$ cat src/rtl/load_store_unit_pkg.sv
// Shared types and helpers for the LEGv8 load/store unit.
package lsu_pkg;

  // Access size encodings as carried on reqSize.
  typedef enum logic [1:0] {
    SIZE_B = 2'b00,
    SIZE_H = 2'b01,
    SIZE_W = 2'b10,
    SIZE_D = 2'b11
  } sizeT;

  // Control states of the access sequencer.
  typedef enum logic [1:0] {
    IDLE  = 2'b00,
    READ  = 2'b01,
    WRITE = 2'b10,
    RESP  = 2'b11
  } stateT;

  // Number of bytes moved by an access of the given size (1, 2, 4 or 8).
  function automatic logic [3:0] sizeBytes(input sizeT size);
    return 4'd1 << size;
  endfunction

  // True when the low address bits are not a multiple of the access size.
  function automatic logic isMisaligned(input sizeT size, input logic [2:0] lowAddr);
    logic [2:0] alignMask;
    alignMask = 3'(sizeBytes(size) - 4'd1);
    return (lowAddr & alignMask) != 3'b000;
  endfunction

endpackage

$ cat src/rtl/load_store_unit_if.sv
// Request, response and data-memory signals of the load/store unit.
interface load_store_unit_if;

  // Request from execute.
  logic        reqValid;
  logic        reqReady;
  logic        reqIsStore;
  logic [1:0]  reqSize;
  logic        reqSigned;
  logic [63:0] reqAddress;
  logic [63:0] reqStoreData;
  logic [4:0]  reqDest;

  // Data memory, doubleword wide with combinational read.
  logic [63:0] memAddress;
  logic [63:0] memWriteData;
  logic        memRead;
  logic        memWrite;
  logic [63:0] memReadData;

  // Response to write-back.
  logic        rspValid;
  logic        rspReady;
  logic [63:0] rspData;
  logic [4:0]  rspDest;
  logic        rspIsStore;
  logic        rspFault;

  // The load/store unit itself.
  modport slave (
    input  reqValid, reqIsStore, reqSize, reqSigned, reqAddress, reqStoreData, reqDest,
    output reqReady,
    output memAddress, memWriteData, memRead, memWrite,
    input  memReadData,
    output rspValid, rspData, rspDest, rspIsStore, rspFault,
    input  rspReady
  );

  // The surroundings: execute stage, data memory and write-back.
  modport master (
    output reqValid, reqIsStore, reqSize, reqSigned, reqAddress, reqStoreData, reqDest,
    input  reqReady,
    input  memAddress, memWriteData, memRead, memWrite,
    output memReadData,
    input  rspValid, rspData, rspDest, rspIsStore, rspFault,
    output rspReady
  );

endinterface

$ cat src/rtl/load_store_unit_lane_align.sv
// Byte-lane steering: load extraction/extension and store read-modify-write merge.
module lane_align
  import lsu_pkg::*;
(
  input  logic [2:0]  lane,
  input  sizeT        size,
  input  logic        isSigned,
  input  logic [63:0] readData,
  input  logic [63:0] storeData,
  output logic [63:0] loadData,
  output logic [63:0] mergedData
);

  logic [5:0]  shiftBits;
  logic [63:0] shifted;
  logic [63:0] sizeMask;
  logic [63:0] laneMask;

  // Little-endian lane select for loads and byte-masked merge for stores.
  always_comb begin
    // NOTE: every output of this block gets a value before any branch, so no latch is inferred.
    shiftBits  = {lane, 3'b000};
    shifted    = readData >> shiftBits;
    // A shift by 64 yields zero, so the doubleword mask is all ones.
    sizeMask   = ~(64'hFFFF_FFFF_FFFF_FFFF << {sizeBytes(size), 3'b000});
    loadData   = shifted & sizeMask;
    if (isSigned) begin
      case (size)
        SIZE_B:  loadData = {{56{shifted[7]}},  shifted[7:0]};
        SIZE_H:  loadData = {{48{shifted[15]}}, shifted[15:0]};
        SIZE_W:  loadData = {{32{shifted[31]}}, shifted[31:0]};
        default: loadData = shifted & sizeMask;
      endcase
    end
    laneMask   = sizeMask << shiftBits;
    mergedData = (readData & ~laneMask) | ((storeData << shiftBits) & laneMask);
  end

endmodule

$ cat src/rtl/load_store_unit.sv
// LEGv8 memory-stage load/store unit: one request at a time, read-modify-write
// for sub-doubleword stores, sign-extending loads, fault detection before any
// memory access.
module load_store_unit
  import lsu_pkg::*;
#(
  parameter int MEM_BYTES  = 128,
  parameter int DATA_WIDTH = 64
) (
  input logic             clock,
  input logic             resetN,
  load_store_unit_if.slave bus
);

  stateT state;
  stateT nextState;

  sizeT  reqSizeT;
  logic  reqFault;
  logic  reqIsDwStore;
  logic  accept;

  logic [2:0]            laneQ;
  sizeT                  sizeQ;
  logic                  signedQ;
  logic                  isStoreQ;
  logic [DATA_WIDTH-1:0] storeDataQ;

  logic [63:0] loadData;
  logic [63:0] mergedData;

  assign reqSizeT     = sizeT'(bus.reqSize);
  assign reqFault     = isMisaligned(reqSizeT, bus.reqAddress[2:0]) ||
                        (bus.reqAddress >= 64'(MEM_BYTES));
  assign reqIsDwStore = bus.reqIsStore && (reqSizeT == SIZE_D);
  assign accept       = (state == IDLE) && bus.reqValid;

  // Only the idle state takes new work.
  assign bus.reqReady = (state == IDLE);

  // State register.
  always_ff @(posedge clock) begin
    // NOTE: sequential state uses non-blocking assignment so every register samples pre-edge values.
    if (!resetN) state <= IDLE;
    else         state <= nextState;
  end

  // Next-state decode.
  always_comb begin
    nextState = state;
    unique case (state)
      IDLE: begin
        if (bus.reqValid) begin
          if (reqFault)          nextState = RESP;
          else if (reqIsDwStore) nextState = WRITE;
          else                   nextState = READ;
        end
      end
      READ:    nextState = isStoreQ ? WRITE : RESP;
      WRITE:   nextState = RESP;
      RESP:    if (bus.rspReady) nextState = IDLE;
      default: nextState = IDLE;
    endcase
  end

  // Registered strobes decoded from the state being entered, so each is high for exactly its state.
  always_ff @(posedge clock) begin
    if (!resetN) begin
      bus.memRead  <= 1'b0;
      bus.memWrite <= 1'b0;
      bus.rspValid <= 1'b0;
    end else begin
      bus.memRead  <= (nextState == READ);
      bus.memWrite <= (nextState == WRITE);
      bus.rspValid <= (nextState == RESP);
    end
  end

  // Request capture on acceptance, then read-data use at the end of READ.
  always_ff @(posedge clock) begin
    if (!resetN) begin
      laneQ            <= 3'b000;
      sizeQ            <= SIZE_B;
      signedQ          <= 1'b0;
      isStoreQ         <= 1'b0;
      storeDataQ       <= '0;
      bus.memAddress   <= 64'd0;
      bus.memWriteData <= 64'd0;
      bus.rspData      <= 64'd0;
      bus.rspDest      <= 5'd0;
      bus.rspIsStore   <= 1'b0;
      bus.rspFault     <= 1'b0;
    end else if (accept) begin
      laneQ          <= bus.reqAddress[2:0];
      sizeQ          <= reqSizeT;
      signedQ        <= bus.reqSigned;
      isStoreQ       <= bus.reqIsStore;
      storeDataQ     <= bus.reqStoreData;
      bus.memAddress <= {bus.reqAddress[63:3], 3'b000};
      bus.rspData    <= 64'd0;
      bus.rspDest    <= bus.reqDest;
      bus.rspIsStore <= bus.reqIsStore;
      bus.rspFault   <= reqFault;
      // A full doubleword store needs no read, so its data goes out as-is.
      if (reqIsDwStore) bus.memWriteData <= bus.reqStoreData;
    end else if (state == READ) begin
      if (isStoreQ) bus.memWriteData <= mergedData;
      else          bus.rspData      <= loadData;
    end
  end

  lane_align u_laneAlign (
    .lane       (laneQ),
    .size       (sizeQ),
    .isSigned   (signedQ),
    .readData   (bus.memReadData),
    .storeData  (storeDataQ),
    .loadData   (loadData),
    .mergedData (mergedData)
  );

endmodule

$ cat src/flat_wrapper.sv
// flat-port wrapper written by rule: the top's interface ports become plain ports
module load_store_unit_flat import lsu_pkg::*;
#(
  parameter int MEM_BYTES  = 128,
  parameter int DATA_WIDTH = 64
)
  (clock, resetN, bus_reqValid, bus_reqIsStore, bus_reqSize, bus_reqSigned, bus_reqAddress, bus_reqStoreData, bus_reqDest, bus_reqReady, bus_memAddress, bus_memWriteData, bus_memRead, bus_memWrite, bus_memReadData, bus_rspValid, bus_rspData, bus_rspDest, bus_rspIsStore, bus_rspFault, bus_rspReady);
  load_store_unit_if bus_i ();
  input logic clock;
  input logic resetN;
  input wire logic [$bits(bus_i.reqValid)-1:0] bus_reqValid;
  input wire logic [$bits(bus_i.reqIsStore)-1:0] bus_reqIsStore;
  input wire logic [$bits(bus_i.reqSize)-1:0] bus_reqSize;
  input wire logic [$bits(bus_i.reqSigned)-1:0] bus_reqSigned;
  input wire logic [$bits(bus_i.reqAddress)-1:0] bus_reqAddress;
  input wire logic [$bits(bus_i.reqStoreData)-1:0] bus_reqStoreData;
  input wire logic [$bits(bus_i.reqDest)-1:0] bus_reqDest;
  output wire logic [$bits(bus_i.reqReady)-1:0] bus_reqReady;
  output wire logic [$bits(bus_i.memAddress)-1:0] bus_memAddress;
  output wire logic [$bits(bus_i.memWriteData)-1:0] bus_memWriteData;
  output wire logic [$bits(bus_i.memRead)-1:0] bus_memRead;
  output wire logic [$bits(bus_i.memWrite)-1:0] bus_memWrite;
  input wire logic [$bits(bus_i.memReadData)-1:0] bus_memReadData;
  output wire logic [$bits(bus_i.rspValid)-1:0] bus_rspValid;
  output wire logic [$bits(bus_i.rspData)-1:0] bus_rspData;
  output wire logic [$bits(bus_i.rspDest)-1:0] bus_rspDest;
  output wire logic [$bits(bus_i.rspIsStore)-1:0] bus_rspIsStore;
  output wire logic [$bits(bus_i.rspFault)-1:0] bus_rspFault;
  input wire logic [$bits(bus_i.rspReady)-1:0] bus_rspReady;
  assign bus_i.reqValid = bus_reqValid;
  assign bus_i.reqIsStore = bus_reqIsStore;
  assign bus_i.reqSize = bus_reqSize;
  assign bus_i.reqSigned = bus_reqSigned;
  assign bus_i.reqAddress = bus_reqAddress;
  assign bus_i.reqStoreData = bus_reqStoreData;
  assign bus_i.reqDest = bus_reqDest;
  assign bus_reqReady = bus_i.reqReady;
  assign bus_memAddress = bus_i.memAddress;
  assign bus_memWriteData = bus_i.memWriteData;
  assign bus_memRead = bus_i.memRead;
  assign bus_memWrite = bus_i.memWrite;
  assign bus_i.memReadData = bus_memReadData;
  assign bus_rspValid = bus_i.rspValid;
  assign bus_rspData = bus_i.rspData;
  assign bus_rspDest = bus_i.rspDest;
  assign bus_rspIsStore = bus_i.rspIsStore;
  assign bus_rspFault = bus_i.rspFault;
  assign bus_i.rspReady = bus_rspReady;
  load_store_unit #(.MEM_BYTES(MEM_BYTES), .DATA_WIDTH(DATA_WIDTH)) u_core (.clock(clock), .resetN(resetN), .bus(bus_i));
endmodule
$ cat config.mk
export PLATFORM = ihp-sg13g2
export DESIGN_NAME = load_store_unit_flat
export DESIGN_NICKNAME = d
export VERILOG_FILES = /design/src/rtl/load_store_unit_pkg.sv /design/src/rtl/load_store_unit_if.sv /design/src/rtl/load_store_unit_lane_align.sv /design/src/rtl/load_store_unit.sv /design/src/flat_wrapper.sv
export SDC_FILE = /design/constraint.sdc
export NUM_CORES = 1
export LEC_CHECK = 0
export BUFFER_PORTS_ARGS = -buffer_cell sg13g2_buf_2
export CAP_MARGIN = 20
export CORE_ASPECT_RATIO = 0.75
export CORE_UTILIZATION = 35
export CTS_CLUSTER_SIZE = 4
export DETAILED_ROUTE_END_ITERATION = 8
export GPL_TIMING_DRIVEN = 0
export HOLD_SLACK_MARGIN = 0.06
export SLEW_MARGIN = 25
export SYNTH_ARGS = -nofsm -noshare
export SYNTH_HDL_FRONTEND = slang
export SYNTH_SLANG_ARGS = --single-unit
export TNS_END_PERCENT = 50
$ cat constraint.sdc
create_clock -name clock -period 1.9 [get_ports clock]
set_input_delay 0.475 -clock clock [delete_from_list [all_inputs] [get_ports clock]]
set_output_delay 0.475 -clock clock [all_outputs]
set_load 0.05 [all_outputs]
==> results of run 1 <==
## registers in the layout, summed over array words and instances (netlist names)
| register | cells |
|---|---|
| u_core.bus.rspIsStore | 1 |
| u_core.bus.memWrite | 1 |
| u_core.storeDataQ | 64 |
| u_core.signedQ | 1 |
| u_core.bus.rspDest | 5 |
| u_core.state | 2 |
| u_core.bus.rspData | 64 |
| u_core.bus.memRead | 1 |
| u_core.bus.rspFault | 1 |
| u_core.bus.memAddress | 61 |
| u_core.laneQ | 3 |
| u_core.bus.memWriteData | 64 |
| u_core.bus.rspValid | 1 |
| u_core.sizeQ | 2 |
## synthesized netlist by cell type, drive strengths merged
library cell and n:
nand2 374, a21oi 337, dfrbpq 271, buf 245, o21ai 213, mux2 120
nor2 68, and2 58, a22oi 54, mux4 30, a21o 25, nand3 23
a221oi 22, nor4 18, nor2b 16, nand2b 15, or2 10, inv 9
nor3 8, and4 3, nand4 3, and3 2, or3 2, nand3b 1
tiehi 1, tielo 1
## worst reg2reg max path, delay by kind of cell (launching register included)
family | cells | stage delay [ns]
buffers and inverters | 12 | 1.12
AO/OA/AOI/OAI | 3 | 0.48
flip-flops | 1 | 0.18
## power groups by stage
stage               Clock, mW  Combinational (mW)  Sequential [mW]
global placement            0                4.76             8.87
global route             10.3                5.65             8.89
CTS                      10.0                5.21             8.84
finish                   10.0                5.37             8.85
detailed placement          0                5.09             8.89
floorplan                   0                2.52             9.53
## final timing paths
| kind | from | to | slack [ns] |
|---|---|---|---|
| max | u_core.laneQ[0]$_SDFFE_PN0P_ | u_core.bus.memWriteData[36]$_SDFFE_PN0P_ | -0.004 |
| min | u_core.bus.memWriteData[25]$_SDFFE_PN0P_ | u_core.bus.memWriteData[25]$_SDFFE_PN0P_ | 0.29 |
| max reg2reg | u_core.laneQ[0]$_SDFFE_PN0P_ | u_core.bus.memWriteData[36]$_SDFFE_PN0P_ | -0.004 |
| min reg2reg | u_core.bus.memWriteData[25]$_SDFFE_PN0P_ | u_core.bus.memWriteData[25]$_SDFFE_PN0P_ | 0.29 |
## cell families (layout without fill, tap and decap cells)
logic type      Yosys count  in the layout
other cells               2            274
simple gates            601            601
compound gates          651            651
mux                     150            150
buf+inv                 254            890
flops                   271            271
## stage by stage
step                hold slack (ns)  area [um^2]  setup slack, ns
finish                        0.292        42300         -0.00428
floorplan                     0.277        32700            0.390
global route                  0.183        42300          -0.0115
CTS                           0.278        42100         -0.00251
global placement              0.286        36100          -0.0531
detailed placement            0.290        37300            -1.06
## final cells by class
| cell class | instances | share of cell area [%] |
|---|---|---|
| Inverter | 9 | 0.129 |
| Clock buffer | 97 | 10.4 |
| Clock inverter | 1 | 0.0129 |
| Tie cell | 274 | 4.71 |
| Timing Repair Buffer | 538 | 12.0 |
| Sequential cell | 271 | 31.4 |
| Multi-Input combinational cell | 1402 | 34.4 |
| Buffer | 245 | 6.96 |
## metal layers
layer	up-vias	global-route usage [%]	part of all wire [%]
Metal1	8476	-	-
Metal2	8415	30.6	46
Metal3	1155	22.2	44
Metal4	140	1.57	8.0
Metal5	-	0.584	2.0
## timing repair
item,4_1_cts,5_1_grt
setup buffers,1,2
pin swaps,13,13
resized for setup,95,40
endpoints found under the hold margin,0,0
endpoints found under the setup margin,243,128
==> reports/qor.csv, run 1 <==
metric;value;unit
synthTopCellsByArea;dfrbpq_1, a21oi_1, nand2_1;
wl_metal2;53700;um
synthToLayoutAreaGrowth;37.4;%
synth_simple_gate_area_share;15.6;%
ys.warnings.count;1;
seqPwrFrac;36.5;%
vias;18186;
maxSlewViolCount;0;
swShare;25.9;%
nFillCells;5084;
min_period;1.90;ns
synth_comb_area_leader;compound AO/OA/AOI/OAI gates;
viasPerCell;6.41;
multiInputGateArea;0.0145;mm^2
postRouteAntennaNets;0;
synth_compound_area_share;20.8;%
synthesis.area;0.0308;mm^2
grt.overflow.total;0;
core_area;0.0866;mm^2
cp.required;2.10;ns
power_frac_comb;22.2;%
p_total;24.2;mW
drtIter0Drc;1519;
synth_top_area_share;43.2;%
synth-seq-cells;271;
maxSlewHeadroom;83.6;%
synth.yosys.seq_area_share;43.2;%
setup-tns-final;-0.00428;ns
cellPowerDensity;573;mW/mm^2
globalplace.congestion;0.619;
p_clk_share;41.3;%
max_stage_delay;0.28;ns
netlist-cell-type-count;36;
final-setup-viol-count;1;
p_sw;6.28;mW
crit_type;reg -> reg;
htreeDepth;4;
r2r_cells;15;
nWellTaps;0;
grt.total_usage;13.5;%
grt_pass1_vias;18115;
mostFrequentLayoutCell;buf_2;
die_w;377;um
status;complete, but fails checks;
std_cell_rows;67;
path_clk_slew;0.02;ns
dp.cells;2736;
drv_fanout;1;
crit_top_cell;buf_8;
synth_top_cell_by_area;dfrbpq_1;
worst_pin_slew;0.412;ns
layoutNonFillerInstCount;2837;
path_buf_inv;12;
synth_xor_area_share;0;%
drive_gt1_share;26.0;%
p_leak;3070;nW
critPathTopFamily;buffers and inverters;
synth_mux_area_share;10.8;%
hold_viol_final;0;
grt_max_degree;17;
antenna_cells;0;
dieHeight;292;um
wl;118000;um
mostFrequentLayoutCells;buf_2, nand2_1, a21oi_1, dfrbpq_1, tiehi;
grt_first_pass_wirelength;160000;um
tritoncts;built;
wl_metal4;9380;um
cp.depth;15;
drt_drc_violations_left;0;
dp_hpwl;98100;um
fin_nets;3031;
slowest_stage;o21ai_1;
drv_cap;0;
netlist_instances;1929;
cts_hold_buf;0;
fin_util;48.8;%
violations;max-fanout violations, negative setup slack;
wl_metal3;52200;um
min_period_over_period;100;%
path_cells;buf_8 -> buf_16 -> buf_4 -> buf_8 -> buf_8 -> buf_8 -> buf_8 -> buf_8 -> buf_4 -> buf_8 -> buf_4 -> buf_8 -> o21ai_1 -> o21ai_1 -> a21oi_1;
critPathCaptureType;flip-flop;
clkSinkCount;271;
clock_path_buffers;3;
start_util;35.5;%
numPortBuffers;374;
worstHoldPathCells;2;
ir_drop;0.0157;V
regArea;0.0133;mm^2
antenna_found_initial;0;
wl_per_cell;41.4;um
startpoint_type;flip-flop;
hold_path.class;reg -> reg;
timing.final.ws_setup;-0.00428;ns
max_freq;525;MHz
numCtsBuffers;85;
worstPathMaxFanout;8;
avgSynthCellArea;15.9;um^2
clock_skew;0.0296;ns
dieArea;0.110;mm^2
firstDrtPassIters;5;
clk_latency;0.34;ns
num_io_pins;408;
cts-root-buf;buf_16;
p_int;17.9;mW
crit_arrival;2.10;ns
Note: power is estimated with default switching activity, not from simulation.
==> run 2, diff against run 1 <==
--- a/config.mk
+++ b/config.mk
@@ -9,10 +9,10 @@
 export CAP_MARGIN = 20
 export CORE_ASPECT_RATIO = 0.75
 export CORE_UTILIZATION = 35
-export CTS_CLUSTER_SIZE = 4
 export DETAILED_ROUTE_END_ITERATION = 8
 export GPL_TIMING_DRIVEN = 0
 export HOLD_SLACK_MARGIN = 0.06
+export RECOVER_POWER = 100
 export SLEW_MARGIN = 25
 export SYNTH_ARGS = -nofsm -noshare
 export SYNTH_HDL_FRONTEND = slang
==> run 2 against run 1 <==
Combinational power decreased by 3%. Global-route usage decreased by 0.22 points. Fmax decreased by 0.11%. Wire length decreased by 1.2%. Critical path type is now in -> reg. The flow finishes with violations (negative setup slack). Die area unchanged. Clock power decreased by 43%. Register-to-register slack improved by 0.02 ns.
==> reports/qor.csv, run 2 (synthesis results as in run 1) <==
metric;value;unit
status;complete, but fails checks;
violations;negative setup slack;
clock_skew;0.0105;ns
critPathTopFamily;buffers and inverters;
dp_hpwl;98100;um
wl_metal4;8640;um
grt.total_usage;13.3;%
clkSinkCount;271;
numPortBuffers;374;
multiInputGateArea;0.0144;mm^2
maxSlewViolCount;0;
synthToLayoutAreaGrowth;28.6;%
hold_path.class;reg -> reg;
max_freq;525;MHz
drtIter0Drc;1574;
cts-root-buf;buf_16;
swShare;28.1;%
seqPwrFrac;44.8;%
path_clk_slew;0.03;ns
core_area;0.0866;mm^2
drv_cap;0;
clock_path_buffers;3;
min_period;1.91;ns
startpoint_type;input pin;
cts_hold_buf;0;
globalplace.congestion;0.619;
vias;17945;
viasPerCell;6.43;
p_total;19.7;mW
std_cell_rows;67;
tritoncts;built;
worstHoldPathCells;2;
timing.final.ws_setup;-0.00632;ns
num_io_pins;408;
hold_viol_final;0;
wl_per_cell;41.7;um
crit_top_cell;buf_2;
power_frac_comb;26.5;%
cellPowerDensity;498;mW/mm^2
crit_arrival;2.04;ns
cp.depth;10;
dieArea;0.110;mm^2
worstPathMaxFanout;8;
fin_util;45.7;%
antenna_found_initial;0;
path_buf_inv;7;
reg.largest.list;u_core.bus.memWriteData x64, u_core.bus.rspData x64, u_core.storeDataQ x64;
antenna_cells;0;
p_clk_share;28.7;%
r2r_cells;15;
numCtsBuffers;43;
drt_drc_violations_left;0;
mostFrequentLayoutCells;buf_1, nand2_1, a21oi_1, dfrbpq_1, tiehi;
worst_pin_slew;0.464;ns
wl;116000;um
maxSlewHeadroom;81.5;%
slowest_stage;buf_1;
grt.overflow.total;0;
path_cells;buf_2 -> buf_2 -> nand2_1 -> buf_8 -> buf_1 -> buf_2 -> buf_1 -> buf_2 -> nand2_1 -> a21oi_1;
firstDrtPassIters;5;
crit_type;in -> reg;
postRouteAntennaNets;0;
grt_first_pass_wirelength;158000;um
critPathCaptureType;flip-flop;
p_leak;3130;nW
htreeDepth;3;
cp.required;2.03;ns
final-setup-viol-count;1;
max_stage_delay;0.27;ns
regArea;0.0133;mm^2
ir_drop;0.00701;V
drv_fanout;0;
p_int;14.2;mW
wl_metal3;51600;um
mostFrequentLayoutCell;buf_1;
grt_max_degree;9;
fin_nets;2990;
p_sw;5.54;mW
die_w;377;um
min_period_over_period;100;%
clk_latency;0.28;ns
nWellTaps;0;
grt_pass1_vias;17796;
nFillCells;5390;
start_util;35.5;%
wl_metal2;53500;um
dieHeight;292;um
drive_gt1_share;16.2;%
## run 2: power by group through the flow
stage | clock, mW | combinational (mW) | sequential, mW
after floorplan | 0 | 2.52 | 9.53
after global placement | 0 | 4.76 | 8.87
after detailed placement | 0 | 5.09 | 8.89
after CTS | 5.67 | 5.21 | 8.83
after global routing | 5.91 | 5.49 | 8.87
final | 5.67 | 5.22 | 8.83
## run 2: area by class of cell
type                            count  share of cell area [%]
Buffer                            245                    7.25
Multi-Input combinational cell   1402                    36.5
Sequential cell                   271                    33.6
Clock buffer                       49                    5.62
Tie cell                          274                    5.03
Inverter                            9                   0.138
Clock inverter                      1                  0.0138
Timing Repair Buffer              539                    11.9
## run 2: worst min-delay path: cells and delay by family, from the launching register on
kind | cells | cell delay, ns
flops | 1 | 0.17
compound gates | 1 | 0.05
simple gates | 1 | 0.03
## run 2: per-stage QoR
stage / area (um^2) / worst slack, ns / instances / setup TNS, ns / hold slack, ns
3_3_place_gp: 36100 / -0.0531 / 2575 / -0.419 / 0.286
4_1_cts: 39900 / -0.00100 / 2787 / -0.00100 / 0.295
6_report: 39600 / -0.00632 / 2790 / -0.00632 / 0.291
5_1_grt: 39600 / -0.0126 / 2790 / -0.0311 / 0.308
3_5_place_dp: 37300 / -1.06 / 2736 / -118.00 / 0.290
2_1_floorplan: 32700 / 0.390 / 2201 / 0 / 0.277
## run 2: path summary, 6_finish.rpt
kind,from,end,slack (ns)
worst max-delay path,bus_reqValid,u_core.bus.memAddress[59]$_SDFFE_PN0P_,-0.006
worst min-delay path,u_core.bus.memWriteData[2]$_SDFFE_PN0P_,u_core.bus.memWriteData[2]$_SDFFE_PN0P_,0.29
worst max register to register,u_core.laneQ[2]$_SDFFE_PN0P_,u_core.bus.memWriteData[23]$_SDFFE_PN0P_,0.02
worst min register to register,u_core.bus.memWriteData[2]$_SDFFE_PN0P_,u_core.bus.memWriteData[2]$_SDFFE_PN0P_,0.29
## run 2: per-layer routing
metal | vias up | GRT usage (%) | share of wire (%)
Metal5 | - | 0.656 | 2.1
Metal4 | 120 | 1.53 | 7.4
Metal3 | 1057 | 21.8 | 44
Metal2 | 8386 | 30.1 | 46
Metal1 | 8382 | - | -
## run 2: what timing repair did
| action | CTS | global route |
|---|---|---|
| pin swaps | 12 | 23 |
| setup buffers | 1 | 3 |
| gates resized for setup | 99 | 50 |
| endpoints found under the setup margin | 243 | 166 |
==> run 3, diff against run 2 <==
--- a/config.mk
+++ b/config.mk
@@ -16,5 +16,6 @@
 export SLEW_MARGIN = 25
 export SYNTH_ARGS = -nofsm -noshare
 export SYNTH_HDL_FRONTEND = slang
+export SYNTH_HIERARCHICAL = 1
 export SYNTH_SLANG_ARGS = --single-unit
 export TNS_END_PERCENT = 50
==> run 3 against run 2 <==
The run still ends with negative setup slack unresolved. Register-to-register slack worse by 0.10 ns. Sequential cell count stayed put. Synthesized cell count is 0.57% lower. Sequential power is 7.7% lower. Fmax is 3.7% lower. Largest cell class unchanged.
==> reports/qor.csv, run 3 <==
metric;value;unit
status;complete, but fails checks;
violations;negative setup slack;
maxSlewHeadroom;78.5;%
p_leak;3090;nW
wl;108000;um
grt_max_degree;9;
setup-tns-final;-0.742;ns
synthToLayoutAreaGrowth;32.4;%
worst_pin_slew;0.538;ns
ir_drop;0.0256;V
crit_type;reg -> reg;
numCtsBuffers;43;
firstDrtPassIters;6;
multiInputGateArea;0.0156;mm^2
synthesis.area;0.0307;mm^2
path_cells;buf_16 -> buf_16 -> mux2_2 -> a22oi_1 -> a21oi_2 -> buf_8 -> a221oi_1 -> buf_4 -> buf_8 -> buf_16 -> o21ai_1 -> nand2_1 -> a21oi_1;
grt.total_usage;12.3;%
drv_fanout;0;
globalplace.congestion;0.616;
netlist-cell-type-count;38;
drtIter0Drc;1766;
mostFrequentLayoutCells;buf_1, nand2_1, a21oi_1, buf_2, tiehi;
dieArea;0.110;mm^2
synth.yosys.seq_area_share;43.3;%
postRouteAntennaNets;0;
cp.depth;13;
clock_path_buffers;3;
grt.overflow.total;0;
crit_arrival;2.14;ns
fin_util;47.0;%
antenna_found_initial;0;
hold_viol_final;0;
nWellTaps;0;
cts-root-buf;buf_16;
netlist_top_cells_count;nand2_1, a21oi_1, dfrbpq_1;
worstHoldPathCells;2;
die_w;377;um
fin_nets;3050;
drv_cap;0;
start_util;35.5;%
final-setup-viol-count;28;
clock_skew;0.0135;ns
std_cell_rows;67;
drt_drc_violations_left;0;
synth_top_cell_by_area;dfrbpq_1;
synth_most_common_cell;nand2_1;
htreeDepth;3;
slowest_stage;a221oi_1;
antenna_cells;0;
netlist_instances;1918;
dp_hpwl;89700;um
core_area;0.0864;mm^2
regArea;0.0133;mm^2
tritoncts;built;
synth_top_area_share;43.3;%
vias;18279;
startpoint_type;flip-flop;
hold_path.class;reg -> reg;
max_freq;505;MHz
min_period;1.98;ns
clk_latency;0.28;ns
path_clk_slew;0.03;ns
grt_pass1_vias;17837;
max_stage_delay;0.26;ns
layoutNonFillerInstCount;2850;
crit_top_cell;buf_16;
dieHeight;291;um
wl_per_cell;37.8;um
numPortBuffers;402;
grt_setup_unrepaired;yes;
min_period_over_period;104;%
worstPathMaxFanout;8;
r2r_cells;13;
synth_ff_type;dfrbpq_1;
synthTopCellsByArea;dfrbpq_1, a21oi_1, nand2_1;
clkSinkCount;271;
reg.largest.list;u_core/bus.memWriteData x64, u_core/bus.rspData x64, u_core/storeDataQ x64;
drive_gt1_share;16.8;%
num_io_pins;408;
grt_first_pass_wirelength;149000;um
cellPowerDensity;400;mW/mm^2
path_buf_inv;6;
dp.cells;2759;
nFillCells;5213;
critPathTopFamily;compound AO/OA/AOI/OAI gates;
cp.required;2.06;ns
critPathCaptureType;flip-flop;
mostFrequentLayoutCell;buf_1;
maxSlewViolCount;0;
synth-seq-cells;271;
avgSynthCellArea;16.0;um^2
ys.warnings.count;5;
timing.final.ws_setup;-0.0805;ns
viasPerCell;6.41;
[run 3: changes by cell type after synthesis, moves of 24 or more]
cell | before | now
a21oi_1 | 305 | 349
a21oi_2 | 32 | 2
and2_1 | 58 | 94
buf_8 | 33 | 9
mux2_1 | 120 | 165
nand2_1 | 374 | 413
nand3_1 | 23 | 67
o21ai_1 | 213 | 125
[run 3: worst min-delay path, stage by stage, from the launching register on]
cell and delay [ns]:
dfrbpq_1 0.17, nand2_1 0.03, a21oi_1 0.05
[run 3: cells by family (layout without fill, tap and decap cells)]
| logic type | Yosys count | in the layout | synth area share [%] |
|---|---|---|---|
| simple gates | 703 | 703 | 18.3 |
| compound gates | 543 | 543 | 16.7 |
| flops | 271 | 271 | 43.3 |
| mux | 208 | 208 | 15.0 |
| buf+inv | 191 | 851 | 6.70 |
| other cells | 2 | 274 | 0.0473 |
[run 3: cell type report]
cell class	count	share of cell area (%)
clock buffer	49	5.47
multi-input combinational	1454	38.4
buffer	182	5.06
inverter	7	0.125
timing repair buffer	612	13.3
tie	274	4.90
sequential	271	32.7
clock inverter	1	0.0134
[run 3: repair_timing]
| action | CTS | global route |
|---|---|---|
| setup endpoints to repair | 126 | 158 |
| pin swaps | 20 | 35 |
| cloned | 0 | 0 |
| hold buffers | 0 | 0 |
| gates resized for setup | 106 | 79 |
| setup buffers | 22 | 25 |
[run 3: stage by stage]
stage	hold WS (ns)	area [um^2]	power, mW	setup slack [ns]
2_1_floorplan	0.274	32600	9.56	0.436
3_3_place_gp	0.285	36300	10.3	-0.0972
3_5_place_dp	0.287	37500	10.5	-0.960
4_1_cts	0.295	40400	16.2	-0.00540
5_1_grt	0.311	40600	16.7	-0.0671
6_report	0.293	40600	16.3	-0.0805
[run 3: where the power goes]
| part | switching (mW) | total, mW | internal [mW] |
|---|---|---|---|
| sequential | 0.130 | 8.15 | 8.02 |
| combinational | 1.55 | 2.48 | 0.934 |
| clock | 1.87 | 5.62 | 3.75 |
| total | 3.55 | 16.3 | 12.7 |
[run 3: worst paths after layout]
| check | start | to | slack [ns] |
|---|---|---|---|
| max | u_core/laneQ[1]$_SDFFE_PN0P_ | u_core/bus.rspData[47]$_SDFFE_PP0P_ | -0.08 |
| min | u_core/bus.memAddress[33]$_SDFFE_PN0P_ | u_core/bus.memAddress[33]$_SDFFE_PN0P_ | 0.29 |
| max reg2reg | u_core/laneQ[1]$_SDFFE_PN0P_ | u_core/bus.rspData[47]$_SDFFE_PP0P_ | -0.08 |
| min reg2reg | u_core/bus.memAddress[33]$_SDFFE_PN0P_ | u_core/bus.memAddress[33]$_SDFFE_PN0P_ | 0.29 |
[run 3: layer usage]
metal | routed length, um | GRT usage [%] | up-vias
Metal1 | - | - | 8541
Metal2 | 51200 | 29.2 | 8530
Metal3 | 47000 | 19.6 | 1099
Metal4 | 8330 | 1.11 | 109
Metal5 | 1240 | 0.220 | -
